`src/rtl/rgb_seq_pkg.sv`:
```
// Shared types and helpers for the RGB fade sequencer.
package rgb_seq_pkg;

  typedef enum logic [1:0] {
    IDLE,
    RAMP,
    HOLD
  } seq_state_e;

  localparam int unsigned WIDTH_DEF = 8;

  function automatic int unsigned key_w(input int unsigned n);
    return (n > 1) ? $clog2(n) : 1;
  endfunction

endpackage

```
`src/rtl/rgb_ramp_channel.sv`:
```
// One duty-level register that steps by one LSB toward a target, or loads a
// pass-through value.
module rgb_ramp_channel
  import rgb_seq_pkg::*;
#(
  parameter int unsigned WIDTH = WIDTH_DEF
) (
  input  logic             clk,
  input  logic             reset,
  input  logic             i_step,
  input  logic [WIDTH-1:0] i_target,
  input  logic             i_load,
  input  logic [WIDTH-1:0] i_load_val,
  output logic [WIDTH-1:0] o_level,
  output logic             o_at_target
);

  localparam logic [WIDTH-1:0] ONE = WIDTH'(1);

  logic [WIDTH-1:0] r_level;
  logic [WIDTH-1:0] w_next;

  always_comb begin
    w_next = r_level;
    if (i_step) begin
      if (r_level < i_target) begin
        w_next = r_level + ONE;
      end else if (r_level > i_target) begin
        w_next = r_level - ONE;
      end
    end
  end

  // Compare the post-step level so RAMP ends on the edge the last step lands.
  assign o_at_target = (w_next == i_target);

  always_ff @(posedge clk) begin
    if (reset) begin
      r_level <= '0;
    end else if (i_load) begin
      r_level <= i_load_val;
    end else begin
      r_level <= w_next;
    end
  end

  assign o_level = r_level;

endmodule

```
`src/rtl/rgb_fade_sequencer.sv`:
```
// Keyframe fade sequencer: ramps three duty levels through a host-written
// colour table, holding at each key, with bumpless encoder pass-through.
module rgb_fade_sequencer
  import rgb_seq_pkg::*;
#(
  parameter int unsigned NUM_KEYS = 4,
  parameter int unsigned WIDTH    = WIDTH_DEF,
  parameter int unsigned DIV_W    = 16
) (
  input  logic                         clk,
  input  logic                         reset,
  input  logic                         enable,
  input  logic                         seq_sel,
  input  logic [WIDTH-1:0]             enc_level0,
  input  logic [WIDTH-1:0]             enc_level1,
  input  logic [WIDTH-1:0]             enc_level2,
  input  logic                         key_we,
  input  logic [key_w(NUM_KEYS)-1:0]   key_addr,
  input  logic [3*WIDTH-1:0]           key_rgb,
  input  logic [DIV_W-1:0]             step_div,
  input  logic [7:0]                   hold_steps,
  output logic [WIDTH-1:0]             level0,
  output logic [WIDTH-1:0]             level1,
  output logic [WIDTH-1:0]             level2,
  output logic [key_w(NUM_KEYS)-1:0]   key_idx,
  output logic                         busy
);

  localparam int unsigned KW = key_w(NUM_KEYS);

  seq_state_e         r_state;
  seq_state_e         w_state_nx;
  logic [3*WIDTH-1:0] r_table [NUM_KEYS];
  logic [KW-1:0]      r_key_idx;
  logic [DIV_W-1:0]   r_presc;
  logic [7:0]         r_hold;
  logic               r_busy;

  logic               w_run;
  logic               w_tick;
  logic               w_step;
  logic [2:0]         w_at;
  logic               w_hold_clr;
  logic               w_hold_inc;
  logic               w_key_adv;
  logic [3*WIDTH-1:0] w_tgt;

  assign w_tgt  = r_table[r_key_idx];
  assign w_run  = enable & seq_sel;
  assign w_tick = w_run && (r_state != IDLE) && (r_presc >= step_div);
  assign w_step = w_tick && (r_state == RAMP);

  always_comb begin
    w_state_nx = r_state;
    w_hold_clr = 1'b0;
    w_hold_inc = 1'b0;
    w_key_adv  = 1'b0;
    if (!w_run) begin
      w_state_nx = IDLE;
    end else begin
      case (r_state)
        IDLE: w_state_nx = RAMP;
        RAMP: begin
          if (&w_at) begin
            w_state_nx = HOLD;
            w_hold_clr = 1'b1;
          end
        end
        HOLD: begin
          if (w_tick) begin
            if (r_hold == hold_steps) begin
              w_key_adv  = 1'b1;
              w_state_nx = RAMP;
            end else begin
              w_hold_inc = 1'b1;
            end
          end
        end
        default: w_state_nx = IDLE;
      endcase
    end
  end

  always_ff @(posedge clk) begin
    if (reset) begin
      r_state   <= IDLE;
      r_presc   <= '0;
      r_hold    <= '0;
      r_key_idx <= '0;
      r_busy    <= 1'b0;
      r_table   <= '{default: '0};
    end else begin
      r_state <= w_state_nx;
      r_busy  <= (r_state == RAMP);
      // Prescaler keeps its phase across RAMP/HOLD; it restarts only from IDLE.
      if (r_state == IDLE) begin
        if (w_state_nx == RAMP) r_presc <= '0;
      end else if (w_run) begin
        r_presc <= w_tick ? '0 : r_presc + DIV_W'(1);
      end
      if (w_hold_clr) begin
        r_hold <= '0;
      end else if (w_hold_inc) begin
        r_hold <= r_hold + 8'd1;
      end
      if (w_key_adv) r_key_idx <= r_key_idx + KW'(1);
      if (key_we) r_table[key_addr] <= key_rgb;
    end
  end

  rgb_ramp_channel #(.WIDTH(WIDTH)) u_ch0 (
    .clk        (clk),
    .reset      (reset),
    .i_step     (w_step),
    .i_target   (w_tgt[WIDTH-1:0]),
    .i_load     (~seq_sel),
    .i_load_val (enc_level0),
    .o_level    (level0),
    .o_at_target(w_at[0])
  );

  rgb_ramp_channel #(.WIDTH(WIDTH)) u_ch1 (
    .clk        (clk),
    .reset      (reset),
    .i_step     (w_step),
    .i_target   (w_tgt[2*WIDTH-1:WIDTH]),
    .i_load     (~seq_sel),
    .i_load_val (enc_level1),
    .o_level    (level1),
    .o_at_target(w_at[1])
  );

  rgb_ramp_channel #(.WIDTH(WIDTH)) u_ch2 (
    .clk        (clk),
    .reset      (reset),
    .i_step     (w_step),
    .i_target   (w_tgt[3*WIDTH-1:2*WIDTH]),
    .i_load     (~seq_sel),
    .i_load_val (enc_level2),
    .o_level    (level2),
    .o_at_target(w_at[2])
  );

  assign key_idx = r_key_idx;
  assign busy    = r_busy;

endmodule

```
`config.mk`:
```
export PLATFORM = ihp-sg13g2
export DESIGN_NAME = rgb_fade_sequencer
export DESIGN_NICKNAME = d
export VERILOG_FILES = /design/src/rtl/rgb_seq_pkg.sv /design/src/rtl/rgb_ramp_channel.sv /design/src/rtl/rgb_fade_sequencer.sv
export SDC_FILE = /design/constraint.sdc
export NUM_CORES = 1
export LEC_CHECK = 0
export ABC_AREA = 1
export BUFFER_PORTS_ARGS = -buffer_cell sg13g2_buf_2
export CELL_PAD_IN_SITES_DETAIL_PLACEMENT = 2
export CELL_PAD_IN_SITES_GLOBAL_PLACEMENT = 2
export CORE_UTILIZATION = 41
export CTS_BUF_LIST = sg13g2_buf_4
export DETAILED_ROUTE_END_ITERATION = 8
export PLACE_DENSITY_LB_ADDON = 0.3
export SLEW_MARGIN = 20
export SYNTH_ARGS = -nofsm -noshare
export SYNTH_HDL_FRONTEND = slang
export SYNTH_SLANG_ARGS = --single-unit
```
`constraint.sdc`:
```
create_clock -name clk -period 3.2 [get_ports clk]
set_input_delay 0.64 -clock clk [delete_from_list [all_inputs] [get_ports clk]]
set_output_delay 0.64 -clock clk [all_outputs]
set_load 0.01 [all_outputs]
```
; After elaboration in Yosys (flattened, before gate mapping)
; Index checks and enable logic that the tools add are counted.
[totals]
elab_cells = 90
register_bits = 149
in_bits = 79
out_inout_bits = 27
[op_classes]
add_sub_neg = 9
bitwise = 3
reduce_logical = 10
n_lt_le_gt_ge = 10
mux = 38
eq_ne = 8
[op_table]
columns = op, n
row1 = 96-bit bitwise mux, 1
row2 = 8-bit two-way mux, 12
row3 = 24-bit two-way mux, 3
row4 = 16-bit two-way mux, 4
row5 = 24-bit binary-select mux with 2-bit select, 1
row6 = 24-bit demux with 2-bit select, 1
row7 = 8-bit by 1-bit adder with 8-bit output (second input constant), 4
row8 = 8-bit == test, 4
row9 = 8-bit > comparator, 3
row10 = 8-bit less-than comparator, 3
row11 = 8-bit by 1-bit subtractor with 8-bit output (second input constant), 3
row12 = 16-bit by 1-bit adder with 16-bit output (second input constant), 1
row13 = 16-bit greater-or-equal comparator, 1
row14 = 1-bit two-way mux, 11
row15 = 2-bit two-way mux, 4
row16 = 3-bit greater-or-equal comparator (second input constant), 2
row17 = 2-bit inverter with 3-bit output, 2
row18 = 2-bit case mux with 3 select lines, 1
row19 = 2-bit by 1-bit == test with 1-bit output (second input constant), 2
row20 = 1-bit logical AND, 4
row21 = 2-bit nonzero test, 2
row22 = 3-bit by 1-bit less-than comparator with 1-bit output (second input constant), 1
row23 = 3-bit AND reduction, 1
row24 = 2-bit by 1-bit adder with 2-bit output (second input constant), 1
row25 = other kinds (6), 6

; Depth between registers and ports, before layout
; Gate-level depths: netlist (run 1).
[depth]
depth_word = 16
ltp_mapped = 27
mapped_depth_nobuf = 26

; Modules after synthesis
; A second synthesis (run 1) with hierarchy kept.
[hier_totals]
cells_unflattened = 1216
area_unflattened_um2 = 16528.0
[modules_own_cells]
columns = module, area_per_inst_um2, instances, cells_each, seq_area_each_um2
row1 = rgb_fade_sequencer, 11580.1, 1, 781, 6123.6
row2 = rgb_ramp_channel, 1649.3, 3, 145, 391.9

; Least setup slack after synthesis (run 1)
; OpenSTA, ideal clock, no wires.
[synth_path]
path_type = input to register
start = input step_div[11]
end = register r_hold[2]
setup_time_ns = 0.121
n_path_buf = 1
path_stages = 18
setup_slack_ns = 0.861
arrival_time_ns = 2.218
t_required_ns = 3.079
path_cell_list = nand2_1 > inv_1 > nor4_1 > nand4_1 > nand2b_1 > nand2_1 > nand2_1 > a21oi_1 > buf_1 > nand2_1 > xnor2_1 > xor2_1 > and2_1 > nand3_1 > nor2_1 > nand3_1 > nand2_2 > nor2_1
[synth_via]
elab_chain_len = 10
word_cells_on_any_way = 17
cone_classes = 1 x order compare / 3 x eq/ne / 9 x mux / 4 x reduce/logical
[synth_lines]
columns = item, line
row1 = start: declaration, rgb_fade_sequencer.sv:20  ; input logic [DIV_W-1:0] step_div,
row2 = 16-bit greater-or-equal comparator *, rgb_fade_sequencer.sv:50  ; assign w_tick = w_run && (r_state != IDLE) && (r_presc >= step_div);
row3 = 1-bit logical AND *, rgb_fade_sequencer.sv:50
row4 = 1-bit logical AND, rgb_fade_sequencer.sv:51  ; assign w_step = w_tick && (r_state == RAMP);
row5 = 8-bit two-way mux, rgb_ramp_channel.sv:25  ; if (i_step) begin
row6 = 8-bit == test, rgb_ramp_channel.sv:35  ; assign o_at_target = (w_next == i_target);
row7 = 3-bit AND reduction, rgb_fade_sequencer.sv:64  ; if (&w_at) begin
row8 = 1-bit two-way mux, rgb_fade_sequencer.sv:64
row9 = 1-bit two-way mux, rgb_fade_sequencer.sv:61  ; case (r_state)
row10 = 1-bit two-way mux, rgb_fade_sequencer.sv:58  ; if (!w_run) begin
row11 = 2-bit OR reduction (no source line), -
row12 = end signal: assignment, rgb_fade_sequencer.sv:104  ; r_hold <= r_hold + 8'd1;
row13 = end: declaration, rgb_fade_sequencer.sv:36  ; logic [7:0] r_hold;
; Every way passes the cells marked *; elsewhere a longest branch is shown, timed or not.
; A chain may end at the register's enable or synchronous reset.

; Worst setup path after layout (run 1)
[layout_path]
start = register r_key_idx[0], in the netlist key_idx[0]
end = register r_hold[3]
[layout_via]
elab_chain_len = 14
word_cells_on_any_way = 27
cone_classes = 6 x order compare / 3 x eq/ne / 15 x mux / 1 x bitwise / 2 x reduce/logical
[layout_lines]
columns = item, line
row1 = start: declaration, rgb_fade_sequencer.sv:34  ; logic [KW-1:0] r_key_idx;
row2 = start signal: assignment, rgb_fade_sequencer.sv:106  ; if (w_key_adv) r_key_idx <= r_key_idx + KW'(1);
row3 = 2-bit inverter with 3-bit output (not written as such) *, rgb_fade_sequencer.sv:48  ; assign w_tgt = r_table[r_key_idx];
row4 = 24-bit binary-select mux with 2-bit select *, rgb_fade_sequencer.sv:48
row5 = 24-bit two-way mux (not written as such) * (2 in a row), rgb_fade_sequencer.sv:48
row6 = 8-bit > comparator, rgb_ramp_channel.sv:28  ; end else if (r_level > i_target) begin
row7 = 8-bit two-way mux, rgb_ramp_channel.sv:28
row8 = 8-bit two-way mux, rgb_ramp_channel.sv:26  ; if (r_level < i_target) begin
row9 = 8-bit two-way mux, rgb_ramp_channel.sv:25
row10 = 8-bit == test, rgb_ramp_channel.sv:35
row11 = 3-bit AND reduction *, rgb_fade_sequencer.sv:64
row12 = 1-bit two-way mux *, rgb_fade_sequencer.sv:64
row13 = 1-bit two-way mux *, rgb_fade_sequencer.sv:61
row14 = 1-bit two-way mux *, rgb_fade_sequencer.sv:58
row15 = 2-bit OR reduction (no source line) *, -
; Every way passes the cells marked *; elsewhere a longest branch is shown, timed or not. The select of a mux whose other input is x is not followed.

==> results of run 1 <==
[through the flow]
| step | power (W) | instances | setup slack (ps) | hold WS (ps) |
|---|---|---|---|---|
| after global routing | 0.00442 | 1615 | -15.7 | 307 |
| after global placement | 0.00314 | 1552 | 260 | 266 |
| after floorplan | 0.00298 | 1422 | 861 | 247 |
| final | 0.00426 | 1615 | 308 | 287 |
| after detailed placement | 0.00316 | 1552 | 113 | 272 |
| after CTS | 0.00425 | 1612 | 128 | 285 |
[path summary, 6_finish.rpt]
| check | from | end | cells past startpoint |
|---|---|---|---|
| max | key_idx[0] | r_hold[3] | 23 |
| min | r_state[1] | busy | 1 |
| max reg2reg | key_idx[0] | r_hold[3] | 23 |
| min reg2reg | r_state[1] | busy | 1 |
[layer usage]
metal / GRT usage / wire length, um / vias up / share of wire
Metal4: 0.00176 / 811 / 2 / 0.018
Metal5: 0 / 3 / - / 0.000066
Metal2: 0.268 / 24700 / 4206 / 0.54
Metal3: 0.166 / 19800 / 114 / 0.44
Metal1: - / - / 4781 / -
[placed cells by master, fill, tap and decap left out, types with 49 or more instances in the layout]
cell type	n
xnor2_1	55
buf_2	116
nand2_1	240
a21oi_1	159
inv_1	168
nor2_1	84
tiehi	149
buf_1	84
dfrbpq_1	147
o21ai_1	143
buf_4	49
nand3_1	97
[flip-flops by register name (all words and copies together) (netlist names)]
register / cells
r_table: 96
r_presc: 16
busy: 1
r_hold: 8
u_ch1.o_level: 8
r_state: 2
u_ch0.o_level: 8
u_ch2.o_level: 8
key_idx: 2
[cells by family (layout without fill, tap and decap cells)]
family	Yosys count	count (layout)	synth area share
and+or+nand+nor	519	519	0.248
DFF	149	149	0.427
other	1	149	0.000424
buffers and inverters	228	421	0.102
xor gates and xnor gates	66	66	0.0560
AOI/OAI and AO/OA	311	311	0.167
[repair_timing]
item | in CTS | in global routing
gates resized for setup | 0 | 10
hold buffers | 0 | 0
setup endpoints to repair | 0 | 9
setup buffers | 0 | 3
[final cells by class]
type	count	area [um^2]	area share
clock buffers	49	711	0.0359
clock inverters	11	59.9	0.00302
inverters	161	922	0.0466
multi-input cells	896	8060	0.407
flip-flops and latches	149	7300	0.369
tie cells	149	1080	0.0546
repair buffers	200	1660	0.0839
[power by group through the flow]
stage | clock network, W | logic [W] | registers (W)
floorplan | 0 | 0.000313 | 0.00267
global placement | 0 | 0.000450 | 0.00269
detailed placement | 0 | 0.000470 | 0.00269
global route | 0.00122 | 0.000543 | 0.00266
CTS | 0.00112 | 0.000476 | 0.00266
finish | 0.00111 | 0.000483 | 0.00266
==> metrics, run 1 <==
status finished, violations left; failing checks max-fanout violations; Reg clk slew, reported paths 40 ps; die height 239 um; Die W 239 um; DR DRC count 0; leakage 1340 nW; final setup violation count 0; Yosys warning count 1; initial antenna violation count 0; synthesized cell area 17100 um^2; max-fanout violation count 1; utilization after layout 0.486; sequential power share 0.624; HPWL Detailed 36500 um; Routed Antenna Nets 0; Layout area overhead 15.8%; Buf+Inv Stages, Crit Path 3; worst-case clock buffer depth 3; Synth Flop Type dfrbpq_1; Worst Setup Start Kind register; cell with the most instances after synthesis nand2_1; worst-skew pair later-pin latency 410 ps; vias 9103; # clock sinks 149; Fmax achieved 346 MHz; fill count 2831; Crit-path slowest cell dfrbpq_2; synthesized flop and latch total 149; Post-DP Area 19000 um^2; Int Power 0.00335 W; CTS root buf buf_4; Synth area leaders dfrbpq_1, nand2_1, a21oi_1; CTS Buf Count 49; WL/cell 28.1 um; final WL 45400 um; Routability Congestion 0.489; CP endpoint kind register; max_cap viols 0; I/O pin count 106; clock share of power 0.262; initial core utilization 0.419; share of layout cells above drive strength 1 0.126; Final Critical Period 2890 ps; total gr overflow 0; Mean Syn Cell Area 13.4 um^2; routed vias/inst 5.64; Final Max Tran Viols 0; Switching Share 0.213; GR Util All Layers 0.106; vias in the first global route 10.0k; Final nets 1685; HP Class register to register; DIE AREA 57200 um^2; CP top delay family simple AND/OR/NAND/NOR gates; max_slew headroom 0.894; combinational cell fraction of total power 0.114; IO buf count 105; period utilization 0.904; Reg2Reg Setup Slack 310 ps; Peak supply drop 5800 uV; number of core rows 53; sequential share of the synthesized area 0.427; core area 40800 um^2; setup TNS 0 ps; Worst EP arrival 3180 ps; synthesized netlist cell count 1274; PD cells 215 nW/um^2; ant diodes 0; CP required 3490 ps; first-pass GRT wire length 70600 um; Critical Path Fanout Max 8; fin area 19800 um^2; top cell type's share of synthesized area 0.427; crit-path most repeated cell nand2_1; CP peak stage delay 270 ps; Setup Skew 17.0 ps; CP cell instances buf_1 > buf_2 > buf_2 > a21oi_1 > o21ai_1 > a21oi_1 > nand2b_2 > nor3_2 > nand2_1 > nand2_2 > nand2_1 > o21ai_1 > nand2_1 > nand2_1 > nand2_2 > nand2b_1 > nand2_1 > nor2_1 > nand3_1 > nor2_1 > nand3_1 > nand2_2 > nor2_1; number of H-tree levels 5; Tapcell Cnt 0; critical path class register to register; CTS tree built; largest net degree at the start of global routing 17; largest area contributor in the netlist dfrbpq_1; Worst Tran Pin Value 265 ps; drt initial violations 496; Fin. Hold Viols 0; P_sw 0.000907 W; drt first pass iters 4; Netlist cell types 35; top cells by count, synth nand2_1, a21oi_1, inv_1, dfrbpq_1, o21ai_1
No activity file was read; power rests on OpenSTA's default activity.
==> run 2, diff against run 1 <==
- CORE_UTILIZATION: 41 -> 35
- TNS_END_PERCENT: unset -> 20
- clock period: 3.2 -> 2.5 ns (I/O delays scaled with it)
==> metrics, run 2 (synthesis gave the netlist of run 1 again) <==
final hold slack 219 ps (-67.1 ps); initial antenna violation count 0 (unchanged); max_cap viols 0 (unchanged); number of H-tree levels 5 (unchanged); I/O pin count 106 (unchanged); pre-CTS WS -202 ps (-315 ps); total power 0.00569 W (+34%); final setup violation count 11 (+11); Reg2Reg Setup Slack -490 ps (-800 ps); Crit-path slowest cell dfrbpq_1; HP Class input port to register; Layout area overhead 28.4%; die height 256 um (+7.0%); Routed Antenna Nets 0 (unchanged); Final nets 1890 (+12%); routed vias/inst 5.66 (+0.43%); Tapcell Cnt 0 (unchanged); most frequent cells in the layout buf_1, nand2_1, inv_1; crit-path most repeated cell nand2_2; status finished, violations left; Hold Path End r_state[1]; Reg clk slew, reported paths 50 ps (about the same); reg2reg end r_hold[6]; CP required 2790 ps (-700 ps); drt initial violations 425 (-14%); setup slack after layout -487 ps (-796 ps); Worst Setup Start Kind register; total gr overflow 0 (unchanged); Setup Skew 30.6 ps (+13.6 ps); HPWL Detailed 37700 um (+3.3%); DR WL Metal3 22200 um (+12%); Peak supply drop 6980 uV (+20%); Critical Path Fanout Max 8 (unchanged); cells on worst reg2reg path 29 (+26%); final WL 53400 um (+18%); reg-to-reg startpoint key_idx[0]; most common cell after layout, fill and taps aside buf_1; IO buf count 105 (unchanged); worst-case clock buffer depth 3 (unchanged); CTS Buf Count 49 (unchanged); vias in the first global route 11.0k (+9.5%); CP peak stage delay 200 ps (-70 ps); Worst EP arrival 3270 ps (+90 ps); Final Max Tran Viols 0 (unchanged); leakage 1690 nW (+26%); worst hold start reset; Die W 256 um (+7.0%); core area 48300 um^2 (+18%); Fin. Hold Viols 0 (unchanged); PD cells 259 nW/um^2 (+20%); period utilization 1.19 (+0.291); Routed Metal2 length 29300 um (+19%); fill count 3383 (+19%); GR Util All Layers 0.105 (-0.00151); Hold Crit Depth 2 (+1); Final Critical Period 2990 ps (+95.8 ps); Routability Congestion 0.483 (-1.3%); first-pass GRT wire length 79600 um (+13%); # clock sinks 149 (unchanged); max_slew headroom 0.842 (-0.0518); failing checks max-fanout violations, negative setup slack; Largest regs r_table: 96 flops, r_presc: 16 flops; routed wl Metal4 1820 um (+120%); drt first pass iters 5 (+1); initial core utilization 0.354 (-0.0654); Fmax achieved 335 MHz (-3.2%); setup TNS -4710 ps (-4710 ps); max-fanout violation count 1 (unchanged); vias 10.3k (+13%); worst-skew pair later-pin latency 420 ps (about the same); critical path class register to register; CTS root buf buf_4; CTS tree built; RSZ-0062 raised after global routing yes; number of core rows 58 (+9.4%); Worst Tran Pin Value 395 ps (+130 ps); Reg with most FFs r_table; Largest register FFs 96 (unchanged); DR DRC count 0 (unchanged); WL/cell 29.3 um (+4.3%); DIE AREA 65600 um^2 (+15%); ant diodes 0 (unchanged); share of layout cells above drive strength 1 0.164 (+0.0386); largest net degree at the start of global routing 17 (unchanged); CP endpoint kind register
-- run 2: changes by cell type in the layout (fill, tap and decap cells not counted), sizes merged --
| cell | previous run | this run |
|---|---|---|
| buf | 249 | 454 |
-- run 2: layer usage --
metal	part of all wire	vias up	GRT usage
Metal4	0.034	2	0.00159
Metal2	0.55	4864	0.270
Metal5	0.00028	-	0
Metal1	-	5197	-
Metal3	0.42	240	0.158
-- run 2: worst max-delay path by stage --
stage                  from  cells past startpoint         to
5_1_grt          key_idx[0]                     29  r_hold[7]
3_5_place_dp     key_idx[0]                     25  r_hold[6]
2_1_floorplan  step_div[11]                     18  r_hold[2]
6_report         key_idx[0]                     29  r_hold[6]
4_1_cts          key_idx[0]                     24  r_hold[7]
3_3_place_gp     key_idx[1]                     24  r_hold[7]
-- run 2: what timing repair did --
action,CTS,global route
endpoints found under the setup margin,10,14
setup buffers,79,16
pin swaps,42,32
gates cloned,0,0
resized for setup,59,36
hold buffers,0,0
-- run 2: critical path, delay by kind of cell, from the launching register on --
kind	cells	cell delay, ps
and+or+nand+nor	18	1780
buffers and inverters	9	720
DFF	1	200
AOI/OAI and AO/OA	2	160
-- run 2: metrics by stage --
stage                util  instances  area [um^2]
finish              0.455       1820        22000
floorplan               -       1422        18200
CTS                 0.448       1805        21700
detailed placement  0.415       1666        20000
global placement    0.415       1665        20000
global route        0.455       1820        22000
-- run 2: cell type report --
cell class / count / area [um^2] / area share
timing repair buffer: 405 / 3560 / 0.162
clock buffer: 49 / 711 / 0.0324
clock inverter: 11 / 59.9 / 0.00273
inverter: 161 / 924 / 0.0420
tie: 149 / 1080 / 0.0492
multi-input combinational: 896 / 8330 / 0.379
sequential: 149 / 7300 / 0.332
-- run 2: power by group --
group          switching [W]  internal [W]
Combinational       0.000533      0.000316
Sequential         0.0000577       0.00334
Clock               0.000706      0.000730
Total                0.00130       0.00439
==> run 3, diff against run 2 <==
- CORE_ASPECT_RATIO: unset -> 1.1
==> metrics, run 3 (synthesis gave the netlist of run 1 again) <==
worst hold start reset; Die W 246 um (-4.0%); ant diodes 0 (unchanged); first-pass GRT wire length 72600 um (-8.8%); Worst Setup Start Kind register; fin area 21300 um^2 (-2.9%); max-fanout violation count 1 (unchanged); Largest regs r_table: 96 flops, r_presc: 16 flops; Setup Skew 17.6 ps (-12.9 ps); vias 9701 (-5.8%); DR DRC count 0 (unchanged); initial antenna violation count 0 (unchanged); reg-to-reg startpoint key_idx[0]; leakage 1680 nW (-0.61%); Critical Path Fanout Max 8 (unchanged); Tapcell Cnt 0 (unchanged); cts hold-fix bufs 0 (unchanged); I/O pin count 106 (unchanged); worst-skew pair later-pin latency 400 ps (-20 ps); status finished, violations left; max_cap viols 0 (unchanged); Routed Antenna Nets 0 (unchanged); vias in the first global route 10.4k (-4.8%); HPWL Detailed 36300 um (-3.6%); max_slew headroom 0.883 (+0.0401); Post-DP Area 19800 um^2 (-1.1%); WL/cell 27.1 um (-7.5%); pre-CTS WS -171 ps (+30.8 ps); worst-case clock buffer depth 3 (unchanged); initial core utilization 0.359 (+0.00461); number of H-tree levels 5 (unchanged); DIE AREA 65600 um^2 (about the same); Reg clk slew, reported paths 60 ps (about the same); fill count 3359 (-0.71%); Worst EP arrival 2980 ps (-290 ps); final setup violation count 10 (-1); most common cell after layout, fill and taps aside nand2_1; Final Max Tran Viols 0 (unchanged); Largest register FFs 96 (unchanged); Peak supply drop 4680 uV (-33%); PD cells 260 nW/um^2 (+0.61%); Routability Congestion 0.495 (+2.3%); period utilization 1.08 (-0.111); final WL 47800 um (-10%); GR Util All Layers 0.0937 (-0.0108); most frequent cells in the layout nand2_1, buf_1, inv_1; Final nets 1832 (-3.1%); HP Class input port to register; setup slack after layout -210 ps (+277 ps); failing checks max-fanout violations, negative setup slack; CTS Buf Count 49 (unchanged); drt first pass iters 4 (-1); CP required 2770 ps (-20 ps); drt initial violations 394 (-7.3%); number of core rows 60 (+3.4%); CTS tree built; total gr overflow 0 (unchanged); RSZ-0062 raised after global routing yes; Worst Tran Pin Value 294 ps (-101 ps); Fmax achieved 369 MHz (+10%); CP endpoint kind register; share of layout cells above drive strength 1 0.153 (-0.0111); # clock sinks 149 (unchanged); largest net degree at the start of global routing 17 (unchanged); CTS root buf buf_4; core area 47700 um^2 (-1.3%); Layout area overhead 24.7%; routed vias/inst 5.51 (-2.7%); Worst Setup SP key_idx[0]; die height 267 um (+4.2%); IO buf count 105 (unchanged); Final Critical Period 2710 ps (-277 ps); utilization after layout 0.447 (-0.00740); Fin. Hold Viols 0 (unchanged); Reg with most FFs r_table; critical path class register to register
run 3: repair_timing:
item,CTS,global route
endpoints found under the setup margin,10,11
setup buffers,40,20
gates resized for setup,38,24
pin swaps,14,24
run 3: power breakdown:
| group | total (W) | switching, W | internal, W |
|---|---|---|---|
| Sequential | 0.00340 | 0.0000573 | 0.00334 |
| Combinational | 0.000744 | 0.000465 | 0.000278 |
| Clock | 0.00141 | 0.000681 | 0.000730 |
run 3: layout make-up:
cell class	count	area, um^2	area share
Multi-Input combinational cell	896	8210	0.385
Inverter	161	924	0.0433
Clock inverter	11	59.9	0.00281
Clock buffer	49	711	0.0333
Timing Repair Buffer	347	3050	0.143
Sequential cell	149	7300	0.342
Tie cell	149	1080	0.0507
run 3: final timing paths:
kind	to	slack, ps	depth (start not counted)
max	r_hold[3]	-210	27
min	r_state[1]	250	2
max reg2reg	r_hold[3]	-210	27
min reg2reg	busy	280	1
run 3: metal layers:
metal / global-route usage / vias up / wire, um
Metal2: 0.243 / 4483 / 26800
Metal1: - / 5075 / -
Metal4: 0.000987 / 0 / 1020
Metal5: 0 / - / 0
Metal3: 0.142 / 143 / 19900
run 3: worst max-delay path: stages (launching register included):
cell      delay, ps
dfrbpq_2        220
buf_16           90
inv_16           30
buf_16           70
nand2_1          40
nand3_1         150
nand2_2          80
nand2_2          70
nand2_2          50
nor2_2           60
buf_1           100
a21oi_2          70
nand2_2          70
nor2_2          130
buf_2           130
nor2_2           50
a21oi_1         150
nor2_2           90
xnor2_1         130
nor2_1           90
nand3_1         100
nor2_1           90
nand3_1          90
nor2_1           80
nand3_1          90
buf_4           100
nand2_2          80
nor2_2           60
run 3: stage by stage:
stage,power (W),instances,hold slack [ps],TNS (ps)
floorplan,0.00382,1422,247,0
global placement,0.00406,1644,268,-922
detailed placement,0.00409,1644,269,-1480
CTS,0.00553,1743,237,-19.5
global route,0.00579,1762,216,-4140
finish,0.00555,1762,251,-1930
